This run uses the ASAP7 PDK with modified .lib files. The gates' delay, capacitance and power values were changed, so the results differ from those of the original ASAP7. The other PDK files (.lef, .gds, wire RC) are unchanged.

===== src/rtl/gf2m_trinomial_reduce.sv =====
`default_nettype none
// ============================================================================
// Module      : gf2m_trinomial_reduce
// Description : Iterative reduction of an unreduced 2M-1-bit carry-less
//               product modulo the trinomial x^M + x^K + 1. Each FOLD cycle
//               XORs the high half back into the low part at offsets 0 and K;
//               with 0 < K <= (M-1)/2 at most two non-trivial folds occur.
//               Valid/ready handshakes on input and output; no overlap
//               between operations.
// Ports       : clk       - clock, rising edge
//               rst       - synchronous active-high reset
//               in_valid  - in_data carries a product
//               in_ready  - block is idle and can accept a product
//               in_data   - [2M-2:0] unreduced polynomial, bit i = coeff x^i
//               out_valid - out_data holds a reduced result
//               out_ready - downstream accepts the result
//               out_folds - [1:0] folds used (only with GF2M_REDUCE_FOLDCNT_EN)
//               out_data  - [M-1:0] reduced polynomial, degree < M
// Options     : GF2M_REDUCE_FOLDCNT_EN adds the out_folds output port.
// Revision    : 1.0 - initial release
// ============================================================================
module gf2m_trinomial_reduce #(
  parameter int M = 409,
  parameter int K = 87
) (
  input  logic             clk,
  input  logic             rst,
  input  logic             in_valid,
  output logic             in_ready,
  input  logic [2*M-2:0]   in_data,
  output logic             out_valid,
  input  logic             out_ready,
`ifdef GF2M_REDUCE_FOLDCNT_EN
  output logic [1:0]       out_folds,
`endif
  output logic [M-1:0]     out_data
);

  localparam int c_IN_W = 2*M - 1;

  typedef enum logic [1:0] {
    S_IDLE = 2'd0,
    S_FOLD = 2'd1,
    S_DONE = 2'd2
  } state_t;

  state_t              r_state;
  state_t              w_state_nxt;
  logic [c_IN_W-1:0]   r_acc;
  logic [c_IN_W-1:0]   w_acc_nxt;
  logic [1:0]          r_fold_cnt;
  logic [1:0]          w_fold_cnt_nxt;
  logic [M-1:0]        r_out_data;
  logic [M-1:0]        w_out_data_nxt;
  logic                r_out_valid;
  logic                w_out_valid_nxt;
`ifdef GF2M_REDUCE_FOLDCNT_EN
  logic [1:0]          r_out_folds;
  logic [1:0]          w_out_folds_nxt;
`endif

  // Split of the accumulator: everything at x^M and above must be folded.
  logic [M-2:0]        w_hi;
  logic [M-1:0]        w_lo;
  logic [c_IN_W-1:0]   w_hi_ext;
  logic [c_IN_W-1:0]   w_fold;

  assign w_hi     = r_acc[c_IN_W-1:M];
  assign w_lo     = r_acc[M-1:0];
  assign w_hi_ext = {{M{1'b0}}, w_hi};

  // x^M == x^K + 1, so hi*x^M folds to hi + hi*x^K. The shifted term stays
  // below x^(2M-1) because K <= (M-1)/2, so no bits are lost by the shift.
  assign w_fold = {{(M-1){1'b0}}, w_lo} ^ w_hi_ext ^ (w_hi_ext << K);

  assign in_ready  = (r_state == S_IDLE);
  assign out_valid = r_out_valid;
  assign out_data  = r_out_data;
`ifdef GF2M_REDUCE_FOLDCNT_EN
  assign out_folds = r_out_folds;
`endif

  // State register
  always_ff @(posedge clk) begin
    if (rst) begin
      r_state <= S_IDLE;
    end else begin
      r_state <= w_state_nxt;
    end
  end

  // Next-state and datapath next values
  always_comb begin
    w_state_nxt     = r_state;
    w_acc_nxt       = r_acc;
    w_fold_cnt_nxt  = r_fold_cnt;
    w_out_data_nxt  = r_out_data;
    w_out_valid_nxt = r_out_valid;
`ifdef GF2M_REDUCE_FOLDCNT_EN
    w_out_folds_nxt = r_out_folds;
`endif
    case (r_state)
      S_IDLE: begin
        if (in_valid) begin
          w_acc_nxt      = in_data;
          w_fold_cnt_nxt = 2'd0;
          w_state_nxt    = S_FOLD;
        end
      end
      S_FOLD: begin
        if (w_hi != '0) begin
          w_acc_nxt      = w_fold;
          w_fold_cnt_nxt = r_fold_cnt + 2'd1;
        end else begin
          w_out_data_nxt  = w_lo;
          w_out_valid_nxt = 1'b1;
          w_state_nxt     = S_DONE;
`ifdef GF2M_REDUCE_FOLDCNT_EN
          w_out_folds_nxt = r_fold_cnt;
`endif
        end
      end
      S_DONE: begin
        if (out_ready) begin
          w_out_valid_nxt = 1'b0;
          w_state_nxt     = S_IDLE;
        end
      end
      default: begin
        w_state_nxt = S_IDLE;
      end
    endcase
  end

  // Datapath registers
  always_ff @(posedge clk) begin
    if (rst) begin
      r_acc       <= '0;
      r_fold_cnt  <= 2'd0;
      r_out_data  <= '0;
      r_out_valid <= 1'b0;
`ifdef GF2M_REDUCE_FOLDCNT_EN
      r_out_folds <= 2'd0;
`endif
    end else begin
      r_acc       <= w_acc_nxt;
      r_fold_cnt  <= w_fold_cnt_nxt;
      r_out_data  <= w_out_data_nxt;
      r_out_valid <= w_out_valid_nxt;
`ifdef GF2M_REDUCE_FOLDCNT_EN
      r_out_folds <= w_out_folds_nxt;
`endif
    end
  end

  // A third fold would mean K violates its bound.
  a_fold_cnt_max : assert property (@(posedge clk) disable iff (rst)
                                    (r_fold_cnt != 2'd3));

endmodule
`default_nettype wire


===== config.mk =====
export PLATFORM = asap7
export DESIGN_NAME = gf2m_trinomial_reduce
export DESIGN_NICKNAME = d
export VERILOG_FILES = /design/src/rtl/gf2m_trinomial_reduce.sv
export SDC_FILE = /design/constraint.sdc
export NUM_CORES = 2
export LEC_CHECK = 0
export BUFFER_PORTS_ARGS = -buffer_cell BUFx4_ASAP7_75t_R
export CAP_MARGIN = 0
export CORE_MARGIN = 3
export CORE_UTILIZATION = 40
export CORNER = TC
export CTS_BUF_LIST = BUFx8_ASAP7_75t_R BUFx16f_ASAP7_75t_R
export CTS_CLUSTER_DIAMETER = 25
export DETAILED_ROUTE_END_ITERATION = 7
export GPL_TIMING_DRIVEN = 0
export PLACE_DENSITY = 0.71
export SLEW_MARGIN = 20
export SYNTH_ARGS = -nofsm -noshare
export SYNTH_HDL_FRONTEND = slang
export SYNTH_SLANG_ARGS = --single-unit
export TC_NLDM_LIB_FILES = /design/modified/asap7sc7p5t_AO_RVT_TT_nldm_211120.lib /design/modified/asap7sc7p5t_INVBUF_RVT_TT_nldm_220122.lib /design/modified/asap7sc7p5t_OA_RVT_TT_nldm_211120.lib /design/modified/asap7sc7p5t_SIMPLE_RVT_TT_nldm_211120.lib /design/modified/asap7sc7p5t_SEQ_RVT_TT_nldm_220123.lib

===== constraint.sdc =====
# times in ps, capacitances in fF
create_clock -name clk -period 933 [get_ports clk]
set_input_delay 186.6 -clock clk [delete_from_list [all_inputs] [get_ports clk]]
set_output_delay 186.6 -clock clk [all_outputs]
set_load 2 [all_outputs]

===== asap7_excerpts/config.mk =====
# From asap7/config.mk (excerpt)
# The design's config.mk overrides what is set with ?=.
export DONT_USE_CELLS          = *x1p*_ASAP7* *xp*_ASAP7*
export DONT_USE_CELLS          += SDF* ICG*
export IO_PLACER_H             ?= M4
export IO_PLACER_V             ?= M5
export MIN_ROUTING_LAYER       ?= M2
export MIN_CLK_ROUTING_LAYER   ?= M4
export MAX_ROUTING_LAYER       ?= M7

===== asap7_excerpts/tech.lef =====
# From asap7/lef/asap7_tech_1x_201209.lef (excerpt)
LAYER M1
  TYPE ROUTING ;
  DIRECTION VERTICAL ;
  PITCH 0.036 ;
  WIDTH 0.018 ;
END M1
LAYER M2
  TYPE ROUTING ;
  DIRECTION HORIZONTAL ;
  WIDTH 0.018 ;
  PITCH 0.045 0.036 ;
END M2
LAYER M3
  TYPE ROUTING ;
  DIRECTION VERTICAL ;
  PITCH 0.036 ;
  WIDTH 0.018 ;
END M3
LAYER M4
  TYPE ROUTING ;
  DIRECTION HORIZONTAL ;
  PITCH 0.048 ;
  WIDTH 0.024 ;
END M4
LAYER M5
  TYPE ROUTING ;
  DIRECTION VERTICAL ;
  PITCH 0.048 ;
  WIDTH 0.024 ;
END M5
LAYER M6
  TYPE ROUTING ;
  DIRECTION HORIZONTAL ;
  PITCH 0.064 ;
  WIDTH 0.032 ;
END M6
LAYER M7
  TYPE ROUTING ;
  DIRECTION VERTICAL ;
  PITCH 0.064 ;
  WIDTH 0.032 ;
  TYPE ROUTING ;
  DIRECTION VERTICAL ;
END M7
# From asap7/lef/asap7sc7p5t_28_R_1x_220121a.lef (excerpt)
SITE asap7sc7p5t
  CLASS CORE ;
  SIZE 0.054 BY 0.270 ;
END asap7sc7p5t

===== asap7_excerpts/setRC.tcl =====
# From asap7/setRC.tcl (excerpt)
# Resistance in kohm and capacitance in fF, per um of wire. Final timing uses extracted values instead.
set_layer_rc -layer M2 -resistance 4.62311E-02 -capacitance 1.84542E-01
set_layer_rc -layer M3 -resistance 3.63251E-02 -capacitance 1.53955E-01
set_layer_rc -layer M4 -resistance 2.03083E-02 -capacitance 1.89434E-01
set_layer_rc -layer M5 -resistance 1.93005E-02 -capacitance 1.71593E-01
set_layer_rc -layer M6 -resistance 1.18619E-02 -capacitance 1.76146E-01
set_layer_rc -layer M7 -resistance 1.25311E-02 -capacitance 1.47030E-01
set_wire_rc -signal -resistance 3.23151E-02 -capacitance 1.73323E-01
set_wire_rc -clock -resistance 5.13971E-02 -capacitance 1.44549E-01

===== asap7_excerpts/modified/cells.lib =====
/* Modified .lib (not the original ASAP7 values) */
/* Excerpt of the modified library that the flow read. Cells: for some kinds of gate, the type with
   the most total area after synthesis. Some cells of the worst setup path after layout are
   included. Delay tables are given for some arcs of that path, cut to the rows and columns near its
   slews and loads. Of an arc's conditions, only those that set its delay on the path are kept.
   Further tables are examples, with their first few index points only. Units and nominal
   conditions, the same in each file, are given once. Everything else is left out. */
/* /design/modified/asap7sc7p5t_AO_RVT_TT_nldm_211120.lib (modified) */
library (asap7sc7p5t_AO_RVT_TT_nldm_211120) {
  delay_model : table_lookup;
  capacitive_load_unit (1,ff);
  leakage_power_unit : "1pW";
  time_unit : "1ps";
  voltage_unit : "1V";
  nom_voltage : 0.7;
  lu_table_template (delay_template_7x7_x1) {
    variable_1 : input_net_transition;
    variable_2 : total_output_net_capacitance;
  }
  cell (AO21x1_ASAP7_75t_R) {
    area : 0.08748;
    leakage_power () {
      value : 132.253;
    }
    pin (Y) {
      direction : output;
      function : "(A1 * A2) + (B)";
      max_capacitance : 46.08;
    }
    pin (A1) {
      direction : input;
      capacitance : 0.428139;
      rise_capacitance : 0.428139;
      fall_capacitance : 0.421559;
    }
    pin (A2) {
      direction : input;
      capacitance : 0.438915;
      rise_capacitance : 0.438915;
      fall_capacitance : 0.4386;
    }
    pin (B) {
      direction : input;
      capacitance : 0.439467;
      rise_capacitance : 0.434673;
      fall_capacitance : 0.439467;
    }
  }
  cell (AO32x1_ASAP7_75t_R) {
    area : 0.11664;
    pin (Y) {
      direction : output;
      function : "(A1 * A2 * A3) + (B1 * B2)";
      max_capacitance : 46.08;
      timing () {
        related_pin : "A2";
        timing_sense : positive_unate;
        timing_type : combinational;
        when : "(A1 * A3 * B1 * !B2)";
        cell_fall (delay_template_7x7_x1) {
          index_1 ("20, 40");
          index_2 ("0.72, 1.44, 2.88");
          values ( \
            "25.7961, 28.5674, 33.183", \
            "29.8926, 32.6708, 37.303" \
          );
        }
      }
    }
    pin (A1) {
      direction : input;
      capacitance : 0.386847;
      rise_capacitance : 0.383853;
      fall_capacitance : 0.386847;
    }
    pin (A2) {
      direction : input;
      capacitance : 0.320991;
      rise_capacitance : 0.320991;
      fall_capacitance : 0.31815;
    }
    pin (A3) {
      direction : input;
      capacitance : 0.358302;
      rise_capacitance : 0.358302;
      fall_capacitance : 0.355009;
    }
    pin (B1) {
      direction : input;
      capacitance : 0.341149;
      rise_capacitance : 0.341149;
      fall_capacitance : 0.341138;
    }
    pin (B2) {
      direction : input;
      capacitance : 0.308872;
      rise_capacitance : 0.308872;
      fall_capacitance : 0.304515;
    }
  }
}
/* /design/modified/asap7sc7p5t_INVBUF_RVT_TT_nldm_220122.lib (modified) */
library (asap7sc7p5t_INVBUF_RVT_TT_nldm_211120) {
  lu_table_template (delay_template_7x7_x1) {
    variable_1 : input_net_transition;
    variable_2 : total_output_net_capacitance;
  }
  power_lut_template (power_template_7x7_x1) {
    variable_1 : input_transition_time;
    variable_2 : total_output_net_capacitance;
  }
  cell (BUFx2_ASAP7_75t_R) {
    area : 0.0729;
    leakage_power () {
      value : 150.069;
    }
    pin (Y) {
      direction : output;
      function : "A";
      max_capacitance : 92.16;
      internal_power () {
        related_pin : "A";
        rise_power (power_template_7x7_x1) {
          index_1 ("5, 10");
          index_2 ("1.44, 2.88, 5.76");
          values ( \
            "0.10949, 0.114726, 0.119454", \
            "0.107193, 0.111994, 0.117349" \
          );
        }
      }
    }
    pin (A) {
      direction : input;
      capacitance : 0.619764;
      rise_capacitance : 0.619764;
      fall_capacitance : 0.619707;
    }
  }
  cell (BUFx3_ASAP7_75t_R) {
    area : 0.08748;
    pin (Y) {
      direction : output;
      function : "A";
      max_capacitance : 92.16;
      timing () {
        related_pin : "A";
        timing_sense : positive_unate;
        timing_type : combinational;
        cell_fall (delay_template_7x7_x1) {
          index_1 ("5, 10");
          index_2 ("1.44, 2.88");
          values ( \
            "18.1371, 20.5647", \
            "19.9829, 22.4174" \
          );
        }
      }
    }
    pin (A) {
      direction : input;
      capacitance : 0.730324;
      rise_capacitance : 0.730324;
      fall_capacitance : 0.730297;
    }
  }
  cell (INVx1_ASAP7_75t_R) {
    area : 0.04374;
    leakage_power () {
      value : 90.0395;
    }
    pin (Y) {
      direction : output;
      function : "!A";
      max_capacitance : 46.08;
      timing () {
        related_pin : "A";
        timing_sense : negative_unate;
        timing_type : combinational;
        cell_rise (delay_template_7x7_x1) {
          index_1 ("5, 10, 20");
          index_2 ("0.72, 1.44, 2.88");
          values ( \
            "10.3607, 14.7619, 23.3633", \
            "13.049, 17.4239, 25.9693", \
            "17.3898, 22.9029, 31.7469" \
          );
        }
      }
    }
    pin (A) {
      direction : input;
      capacitance : 0.588932;
      rise_capacitance : 0.588932;
      fall_capacitance : 0.588665;
    }
  }
}
/* /design/modified/asap7sc7p5t_OA_RVT_TT_nldm_211120.lib (modified) */
library (asap7sc7p5t_OA_RVT_TT_nldm_211120) {
  lu_table_template (delay_template_7x7_x1) {
    variable_1 : input_net_transition;
    variable_2 : total_output_net_capacitance;
  }
  power_lut_template (power_template_7x7_x1) {
    variable_1 : input_transition_time;
    variable_2 : total_output_net_capacitance;
  }
  cell (OA211x2_ASAP7_75t_R) {
    area : 0.11664;
    leakage_power () {
      value : 229.747;
    }
    pin (Y) {
      direction : output;
      function : "(A1 * B * C) + (A2 * B * C)";
      max_capacitance : 92.16;
      internal_power () {
        related_pin : "C";
        when : "(!A1 * A2 * B)";
        rise_power (power_template_7x7_x1) {
          index_1 ("5, 10");
          index_2 ("1.44, 2.88, 5.76");
          values ( \
            "0.151434, 0.156409, 0.162764", \
            "0.149848, 0.154934, 0.161726" \
          );
        }
      }
    }
    pin (A1) {
      direction : input;
      capacitance : 0.497854;
      rise_capacitance : 0.492785;
      fall_capacitance : 0.497854;
    }
    pin (A2) {
      direction : input;
      capacitance : 0.527246;
      rise_capacitance : 0.526984;
      fall_capacitance : 0.527246;
    }
    pin (B) {
      direction : input;
      capacitance : 0.401688;
      rise_capacitance : 0.401688;
      fall_capacitance : 0.3953;
    }
    pin (C) {
      direction : input;
      capacitance : 0.412543;
      rise_capacitance : 0.412543;
      fall_capacitance : 0.403773;
    }
  }
  cell (OAI21x1_ASAP7_75t_R) {
    area : 0.11664;
    pin (Y) {
      direction : output;
      function : "(!A1 * !A2) + (!B)";
      max_capacitance : 46.08;
      timing () {
        related_pin : "A2";
        timing_sense : negative_unate;
        timing_type : combinational;
        cell_fall (delay_template_7x7_x1) {
          index_1 ("10, 20");
          index_2 ("11.52, 23.04");
          values ( \
            "55.9504, 101.674", \
            "59.4489, 105.158" \
          );
        }
      }
    }
    pin (A1) {
      direction : input;
      capacitance : 1.13465;
      rise_capacitance : 1.13465;
      fall_capacitance : 1.11899;
    }
    pin (A2) {
      direction : input;
      capacitance : 0.971547;
      rise_capacitance : 0.971547;
      fall_capacitance : 0.97147;
    }
    pin (B) {
      direction : input;
      capacitance : 1.2757;
      rise_capacitance : 1.27352;
      fall_capacitance : 1.2757;
    }
  }
}
/* /design/modified/asap7sc7p5t_SIMPLE_RVT_TT_nldm_211120.lib (modified) */
library (asap7sc7p5t_SIMPLE_RVT_TT_nldm_211120) {
  lu_table_template (delay_template_7x7_x1) {
    variable_1 : input_net_transition;
    variable_2 : total_output_net_capacitance;
  }
  cell (AND2x2_ASAP7_75t_R) {
    area : 0.08748;
    leakage_power () {
      value : 266.619;
    }
    pin (Y) {
      direction : output;
      function : "(A * B)";
      max_capacitance : 92.16;
    }
    pin (A) {
      direction : input;
      capacitance : 0.386661;
      rise_capacitance : 0.386661;
      fall_capacitance : 0.376082;
    }
    pin (B) {
      direction : input;
      capacitance : 0.421058;
      rise_capacitance : 0.42082;
      fall_capacitance : 0.421058;
    }
  }
  cell (AND4x2_ASAP7_75t_R) {
    area : 0.11664;
    pin (Y) {
      direction : output;
      function : "(A * B * C * D)";
      max_capacitance : 92.16;
      timing () {
        related_pin : "C";
        timing_sense : positive_unate;
        timing_type : combinational;
        cell_rise (delay_template_7x7_x1) {
          index_1 ("20, 40");
          index_2 ("1.44, 2.88");
          values ( \
            "30.6306, 34.4212", \
            "33.4447, 37.228" \
          );
        }
      }
    }
    pin (A) {
      direction : input;
      capacitance : 0.475282;
      rise_capacitance : 0.474507;
      fall_capacitance : 0.475282;
    }
    pin (B) {
      direction : input;
      capacitance : 0.440924;
      rise_capacitance : 0.440924;
      fall_capacitance : 0.432178;
    }
    pin (C) {
      direction : input;
      capacitance : 0.438946;
      rise_capacitance : 0.438946;
      fall_capacitance : 0.429147;
    }
    pin (D) {
      direction : input;
      capacitance : 0.452653;
      rise_capacitance : 0.452653;
      fall_capacitance : 0.442502;
    }
  }
  cell (NAND2x1_ASAP7_75t_R) {
    area : 0.08748;
    leakage_power () {
      value : 156.013;
    }
    pin (Y) {
      direction : output;
      function : "(!A) + (!B)";
      max_capacitance : 46.08;
      timing () {
        related_pin : "A";
        timing_sense : negative_unate;
        timing_type : combinational;
        cell_rise (delay_template_7x7_x1) {
          index_1 ("5, 10");
          index_2 ("0.72, 1.44, 2.88");
          values ( \
            "14.7355, 18.9446, 27.1544", \
            "17.1713, 21.5187, 29.701" \
          );
        }
      }
    }
    pin (A) {
      direction : input;
      capacitance : 0.970379;
      rise_capacitance : 0.970379;
      fall_capacitance : 0.934892;
    }
    pin (B) {
      direction : input;
      capacitance : 0.970524;
      rise_capacitance : 0.969066;
      fall_capacitance : 0.970524;
    }
  }
  cell (NOR2x1_ASAP7_75t_R) {
    area : 0.08748;
    leakage_power () {
      value : 111.605;
    }
    pin (Y) {
      direction : output;
      function : "(!A * !B)";
      max_capacitance : 46.08;
      timing () {
        related_pin : "A";
        timing_sense : negative_unate;
        timing_type : combinational;
        cell_rise (delay_template_7x7_x1) {
          index_1 ("5, 10, 20");
          index_2 ("0.72, 1.44");
          values ( \
            "8.54645, 11.13", \
            "9.93105, 12.535", \
            "12.1294, 15.0269" \
          );
        }
      }
    }
    pin (A) {
      direction : input;
      capacitance : 1.17159;
      rise_capacitance : 1.12758;
      fall_capacitance : 1.17159;
    }
    pin (B) {
      direction : input;
      capacitance : 1.1901;
      rise_capacitance : 1.1901;
      fall_capacitance : 1.18721;
    }
  }
  cell (XNOR2x2_ASAP7_75t_R) {
    area : 0.16038;
    leakage_power () {
      value : 298.037;
    }
    pin (Y) {
      direction : output;
      function : "(A * B) + (!A * !B)";
      max_capacitance : 92.16;
      timing () {
        related_pin : "A";
        timing_sense : positive_unate;
        timing_type : combinational;
        when : "B";
        cell_rise (delay_template_7x7_x1) {
          index_1 ("5, 10, 20");
          index_2 ("1.44, 2.88");
          values ( \
            "19.2159, 22.4589", \
            "20.2291, 23.4716", \
            "22.2018, 25.4336" \
          );
        }
      }
    }
    pin (A) {
      direction : input;
      capacitance : 0.758671;
      rise_capacitance : 0.755347;
      fall_capacitance : 0.758671;
    }
    pin (B) {
      direction : input;
      capacitance : 0.733471;
      rise_capacitance : 0.733471;
      fall_capacitance : 0.651901;
    }
  }
}
/* /design/modified/asap7sc7p5t_SEQ_RVT_TT_nldm_220123.lib (modified) */
library (asap7sc7p5t_SEQ_RVT_TT_nldm_220123) {
  lu_table_template (delay_template_7x7) {
    variable_1 : input_net_transition;
    variable_2 : total_output_net_capacitance;
  }
  power_lut_template (passive_power_template_7x1) {
    variable_1 : input_transition_time;
  }
  cell (DFFHQNx1_ASAP7_75t_R) {
    area : 0.2916;
    leakage_power () {
      value : 213.655;
    }
    pin (QN) {
      direction : output;
      function : "IQN";
      max_capacitance : 46.08;
      timing () {
        related_pin : "CLK";
        timing_sense : non_unate;
        timing_type : rising_edge;
        cell_rise (delay_template_7x7) {
          index_1 ("20, 40, 80");
          index_2 ("5.76, 11.52");
          values ( \
            "76.4336, 99.5954", \
            "81.7299, 104.905", \
            "89.0185, 112.188" \
          );
        }
      }
    }
    pin (CLK) {
      direction : input;
      capacitance : 0.455747;
      rise_capacitance : 0.455488;
      fall_capacitance : 0.455747;
      internal_power () {
        when : "(!D * !QN)";
        fall_power (passive_power_template_7x1) {
          index_1 ("5, 10");
          values ( \
            "0.321349, 0.319427" \
          );
        }
      }
    }
    pin (D) {
      direction : input;
      capacitance : 0.536469;
      rise_capacitance : 0.536469;
      fall_capacitance : 0.533478;
    }
    ff (IQN,IQNN) {
      clocked_on : "CLK";
      next_state : "!D";
    }
  }
}

(results with the modified .lib)
* Cells and area after synthesis, for the excerpt's cell types
Instances and area:
- DFFHQNx1 | number 1229, total area 358.376 µm²
- OA211x2 | number 708, total area 82.581 µm²
- BUFx2 | number 932, total area 67.943 µm²
- AO21x1 | number 709, total area 62.023 µm²
- AO32x1 | number 519, total area 60.536 µm²
- NAND2x1 | number 606, total area 53.013 µm²
- XNOR2x2 | number 322, total area 51.642 µm²
- INVx1 | number 929, total area 40.634 µm²
- AND2x2 | number 426, total area 37.266 µm²
- NOR2x1 | number 409, total area 35.779 µm²
- BUFx3 | number 180, total area 15.746 µm²
- OAI21x1 | number 3, total area 0.350 µm²
- AND4x2 | number 1, total area 0.117 µm²
- other types (11) | number 847, total area 117.413 µm²
- total | number 7820, total area 983.421 µm²

* Cell delays on the worst setup path of the routed design
With extracted wires. A load is pins plus wire; the timer also models wire resistance, so a delay can differ from the table's value at that load.
Start of the path: path type register -> register, launch clock arrival 111.7 ps
Arc by arc:
- DFFHQNx1 | arc CLK->QN, edges rise->rise, input wire delay 0.0 ps, slew at the input 21.5 ps, load 9.51 fF, cell delay 91.3 ps
- AND4x1 | arc A->Y, edges rise->rise, input wire delay 1.1 ps, slew at the input 94.5 ps, load 0.63 fF, cell delay 35.1 ps
- AND5x1 | arc E->Y, edges rise->rise, input wire delay 0.1 ps, slew at the input 12.1 ps, load 0.53 fF, cell delay 32.5 ps
- AND4x1 | arc C->Y, edges rise->rise, input wire delay 0.0 ps, slew at the input 13.2 ps, load 2.58 fF, cell delay 32.2 ps
- AND4x1 | arc C->Y, edges rise->rise, input wire delay 0.4 ps, slew at the input 24.8 ps, load 2.94 fF, cell delay 34.9 ps
- AND4x2 | arc C->Y, edges rise->rise, input wire delay 1.2 ps, slew at the input 27.9 ps, load 2.47 fF, cell delay 34.4 ps
- OAI21x1 | arc A2->Y, edges rise->fall, input wire delay 0.2 ps, slew at the input 17.3 ps, load 16.82 fF, cell delay 74.7 ps
- BUFx6f | arc A->Y, edges fall->fall, input wire delay 10.4 ps, slew at the input 190.4 ps, load 27.38 fF, cell delay 63.9 ps
- BUFx6f | arc A->Y, edges fall->fall, input wire delay 28.9 ps, slew at the input 100.6 ps, load 9.82 fF, cell delay 46.8 ps
- AO32x1 | arc A2->Y, edges fall->fall, input wire delay 3.5 ps, slew at the input 25.0 ps, load 0.79 fF, cell delay 27.1 ps
- BUFx3 | arc A->Y, edges fall->fall, input wire delay 0.1 ps, slew at the input 9.9 ps, load 0.61 fF, cell delay 18.5 ps
At the end point: arrival time 648.9 ps, required time 1033.1 ps, path slack 384.3 ps

(results with the modified .lib)
==> results.md <==
- Hold buffer count at CTS: 0
- Post-CTS Repair Setup Buffers: 0
- Period utilization: 58.8%
- Class of the tightest hold or removal check: reg2reg
- Post-synthesis compound-gate area fraction: 25.0%
- Hold Violations, Final: 0
- Xor/xnor share of the synthesized area: 8.69%
- Drt total wl: 44.7 mm
- Port-buffer cells: 1,230
- Total track usage: 16.4%
- Max_slew headroom: 23.3%
- Switch Pwr: 1.17 mW
- CP Data Arrival Time: 649 ps
- Most common cell after layout, fill and taps aside: BUFx4
- Worst Path Required: 1033 ps
- Setup crit start: r_acc[497]
- Worst Setup End Kind: register
- Core footprint: 0.00243 mm²
- CP startpoint kind: register
- Comb power frac: 25.4%
- PD cells: 2450 mW/mm²
- Setup-failing EPs final: 0
- DP HPWL: 37.5 mm
- WL per Instance: 4.65 µm
- Leak pwr: 1400 nW
- TritonCTS clock tree: done
- Die area: 0.00309 mm²
- Simple-gate share of the synthesized area: 15.9%
- Worst R2R Path Depth: 10
- Setup TNS: 0 ps
- R2R Path Start: r_acc[497]
- Hold_ws: 87.9 ps
- Crit path kind: reg2reg
- Clk buf depth: 3
- Post-route design area: 0.00115 mm²
- Final total power: 2.83 mW
- R2R Path End: r_acc[0]
- Seq pwr share: 39.4%
- #FFs+latches synth: 1,229
- Cell Area, Placed: 0.00112 mm²
- Area grow syn2layout: 17.3%
- Share of layout cells above drive strength 1: 46.6%
- Initial Util: 40.4%
- Worst Setup EP: r_acc[0]
- Minimum clock period: 549 ps
- Adder-Cell Fraction of Synth Area: 0%
- Netlist Area Pre-Place: 983 µm²
- Final ANT Viol Nets: 0
- CP max stage delay: 91 ps
- Die width: 55.6 µm
- Nets: 9,941
- Max Freq: 1820 MHz
- Synthesis warning total: 1
- Post-synthesis cell count: 7,820
- Clock share of power: 35.2%
- Worst-path fanout max: 10
- CTS sink count: 1,229
- TritonCTS buffer count: 66
- H-tree depth: 3
- Syn_area_per_cell: 0.126 µm²
- Antenna Cells: 0
- Reg clk slew, reported paths: 21 ps
- Largest net degree at the start of global routing: 29
- Status: finished, final reports clean
- Largest family of logic cells by synthesized area: compound AO/OA/AOI/OAI gates
- Row count: 182
- Iter 0 DRT Violations: 2,014
- Most frequent CP cell: AND4x1
- Critical Path Slowest Stage Cell: DFFHQNx1
- Gpl congestion: 0.675
- Worst R2R Setup Slack: 384 ps
- Final slew viol count: 0
- Total gr overflow: 0
- RSZ-0062 raised after global routing: false
- Seq/Total Area, Yosys: 36.4%
- Cell Int Power: 1.66 mW
- Max VDD drop: 1520 µV
- I/O pin count: 1,232
- Max Cap Violations: 0
- Net Sw Frac: 41.3%
- Syn nets: 8,641
- # DRC: 0
- First-pass GRT wire length: 57.3 mm
- Crit-path cells: AND4x1, AND5x1, AND4x1, AND4x1, AND4x2, OAI21x1, BUFx6f, BUFx6f, AO32x1, BUFx3
- Worst slew pin tran: 245 ps
- Drt pass-1 iters: 5
- Root Buffer: BUFx16f
- Most frequent cells in the layout: BUFx4 (1,230), DFFHQNx1 (1,229), INVx1 (933)
- Synth cell types: 24
- Detailed-route via count: 83,342
- Vias in the first global route: 70,886
- CTS-repair resized insts: 0
- Via density: 8.66
- Clock Latency Late Sink: 118 ps
- Clock skew: 18.4 ps
- DIE HEIGHT: 55.6 µm
layer usage:
layer | global-route usage [%] | share of wire [%] | vias up | routed length [µm]
M1 | - | - | 28763 | -
M2 | 31.8 | 31 | 44410 | 13800
M3 | 29.3 | 42 | 8424 | 18700
M4 | 11.3 | 18 | 1601 | 8050
M5 | 8.76 | 9.0 | 117 | 4010
M6 | 0.320 | 0.34 | 27 | 151
M7 | 0.233 | 0.17 | - | 76
power groups by stage:
stage / logic (mW) / clock network [mW] / registers [mW]
5_1_grt: 0.741 / 1.03 / 1.11
3_3_place_gp: 0.690 / 0 / 1.14
6_report: 0.717 / 0.995 / 1.11
3_5_place_dp: 0.699 / 0 / 1.14
4_1_cts: 0.703 / 0.987 / 1.11
2_1_floorplan: 0.522 / 0 / 1.07
worst max-delay path: cells and delay by family, from the launching register on:
kind | cells | cell delay [ps]
buf+inv | 3 | 129
flops | 1 | 91
simple gates | 5 | 169
compound gates | 2 | 102
worst min-delay path by stage:
stage,depth (start not counted),from,endpoint
after floorplan,2,out_valid,out_valid
after global placement,2,out_valid,out_valid
after detailed placement,2,out_valid,out_valid
after CTS,2,out_valid,out_valid
after global routing,2,out_valid,out_valid
final,2,out_valid,out_valid
state kept, by name (all words and copies together), names as in the netlist:
register / flops
out_valid: 1
r_state: 2
r_acc: 817
out_data: 409
metrics by stage:
step	std cells	worst slack, ps	utilization, %
5_1_grt	9626	383	47.4
3_3_place_gp	9506	254	46.1
2_1_floorplan	7820	490	-
3_5_place_dp	9506	256	46.1
4_1_cts	9624	384	47.4
6_report	9626	384	47.4
cell usage after synthesis:
| cell | instances | share of area [%] |
|---|---|---|
| DFFHQNx1 | 1229 | 36 |
| BUFx2 | 932 | 6.9 |
| INVx1 | 929 | 4.1 |
| AO21x1 | 709 | 6.3 |
| OA211x2 | 708 | 8.4 |
| NAND2x1 | 606 | 5.4 |
| AO32x1 | 519 | 6.2 |
| AND2x2 | 426 | 3.8 |
| NOR2x1 | 409 | 3.6 |
| XNOR2x2 | 322 | 5.3 |
| XOR2x2 | 211 | 3.4 |
| BUFx3 | 180 | 1.6 |
| AND4x1 | 120 | 1.2 |
| OAI22x1 | 109 | 1.6 |
| AND3x1 | 90 | 0.80 |
| OA21x2 | 89 | 0.92 |
| AOI211x1 | 86 | 1.5 |
| AND5x1 | 84 | 1.0 |
| BUFx12f | 43 | 1.1 |
| BUFx6f | 13 | 0.19 |
| OAI21x1 | 3 | 0.036 |
| AND4x2 | 1 | 0.012 |
| AND5x2 | 1 | 0.030 |
| NOR3x1 | 1 | 0.016 |
cell families after synthesis:
kind of cell	Yosys count
buffers and inverters	2097
and+or+nand+nor	1738
DFF	1229
xor gates and xnor gates	533
AOI/OAI and AO/OA	2223
cell type report:
class | instances | area [µm²]
Clock buffer | 77 | 24.1
Clock inverter | 41 | 6.77
Inverter | 929 | 40.6
Tap cell | 456 | 13.3
Fill cell | 12107 | 1280
Sequential cell | 1229 | 358
Buffer | 1168 | 96.9
Timing Repair Buffer | 1232 | 126
Multi-Input combinational cell | 4494 | 488
Note: power is estimated with default switching activity, not from simulation.
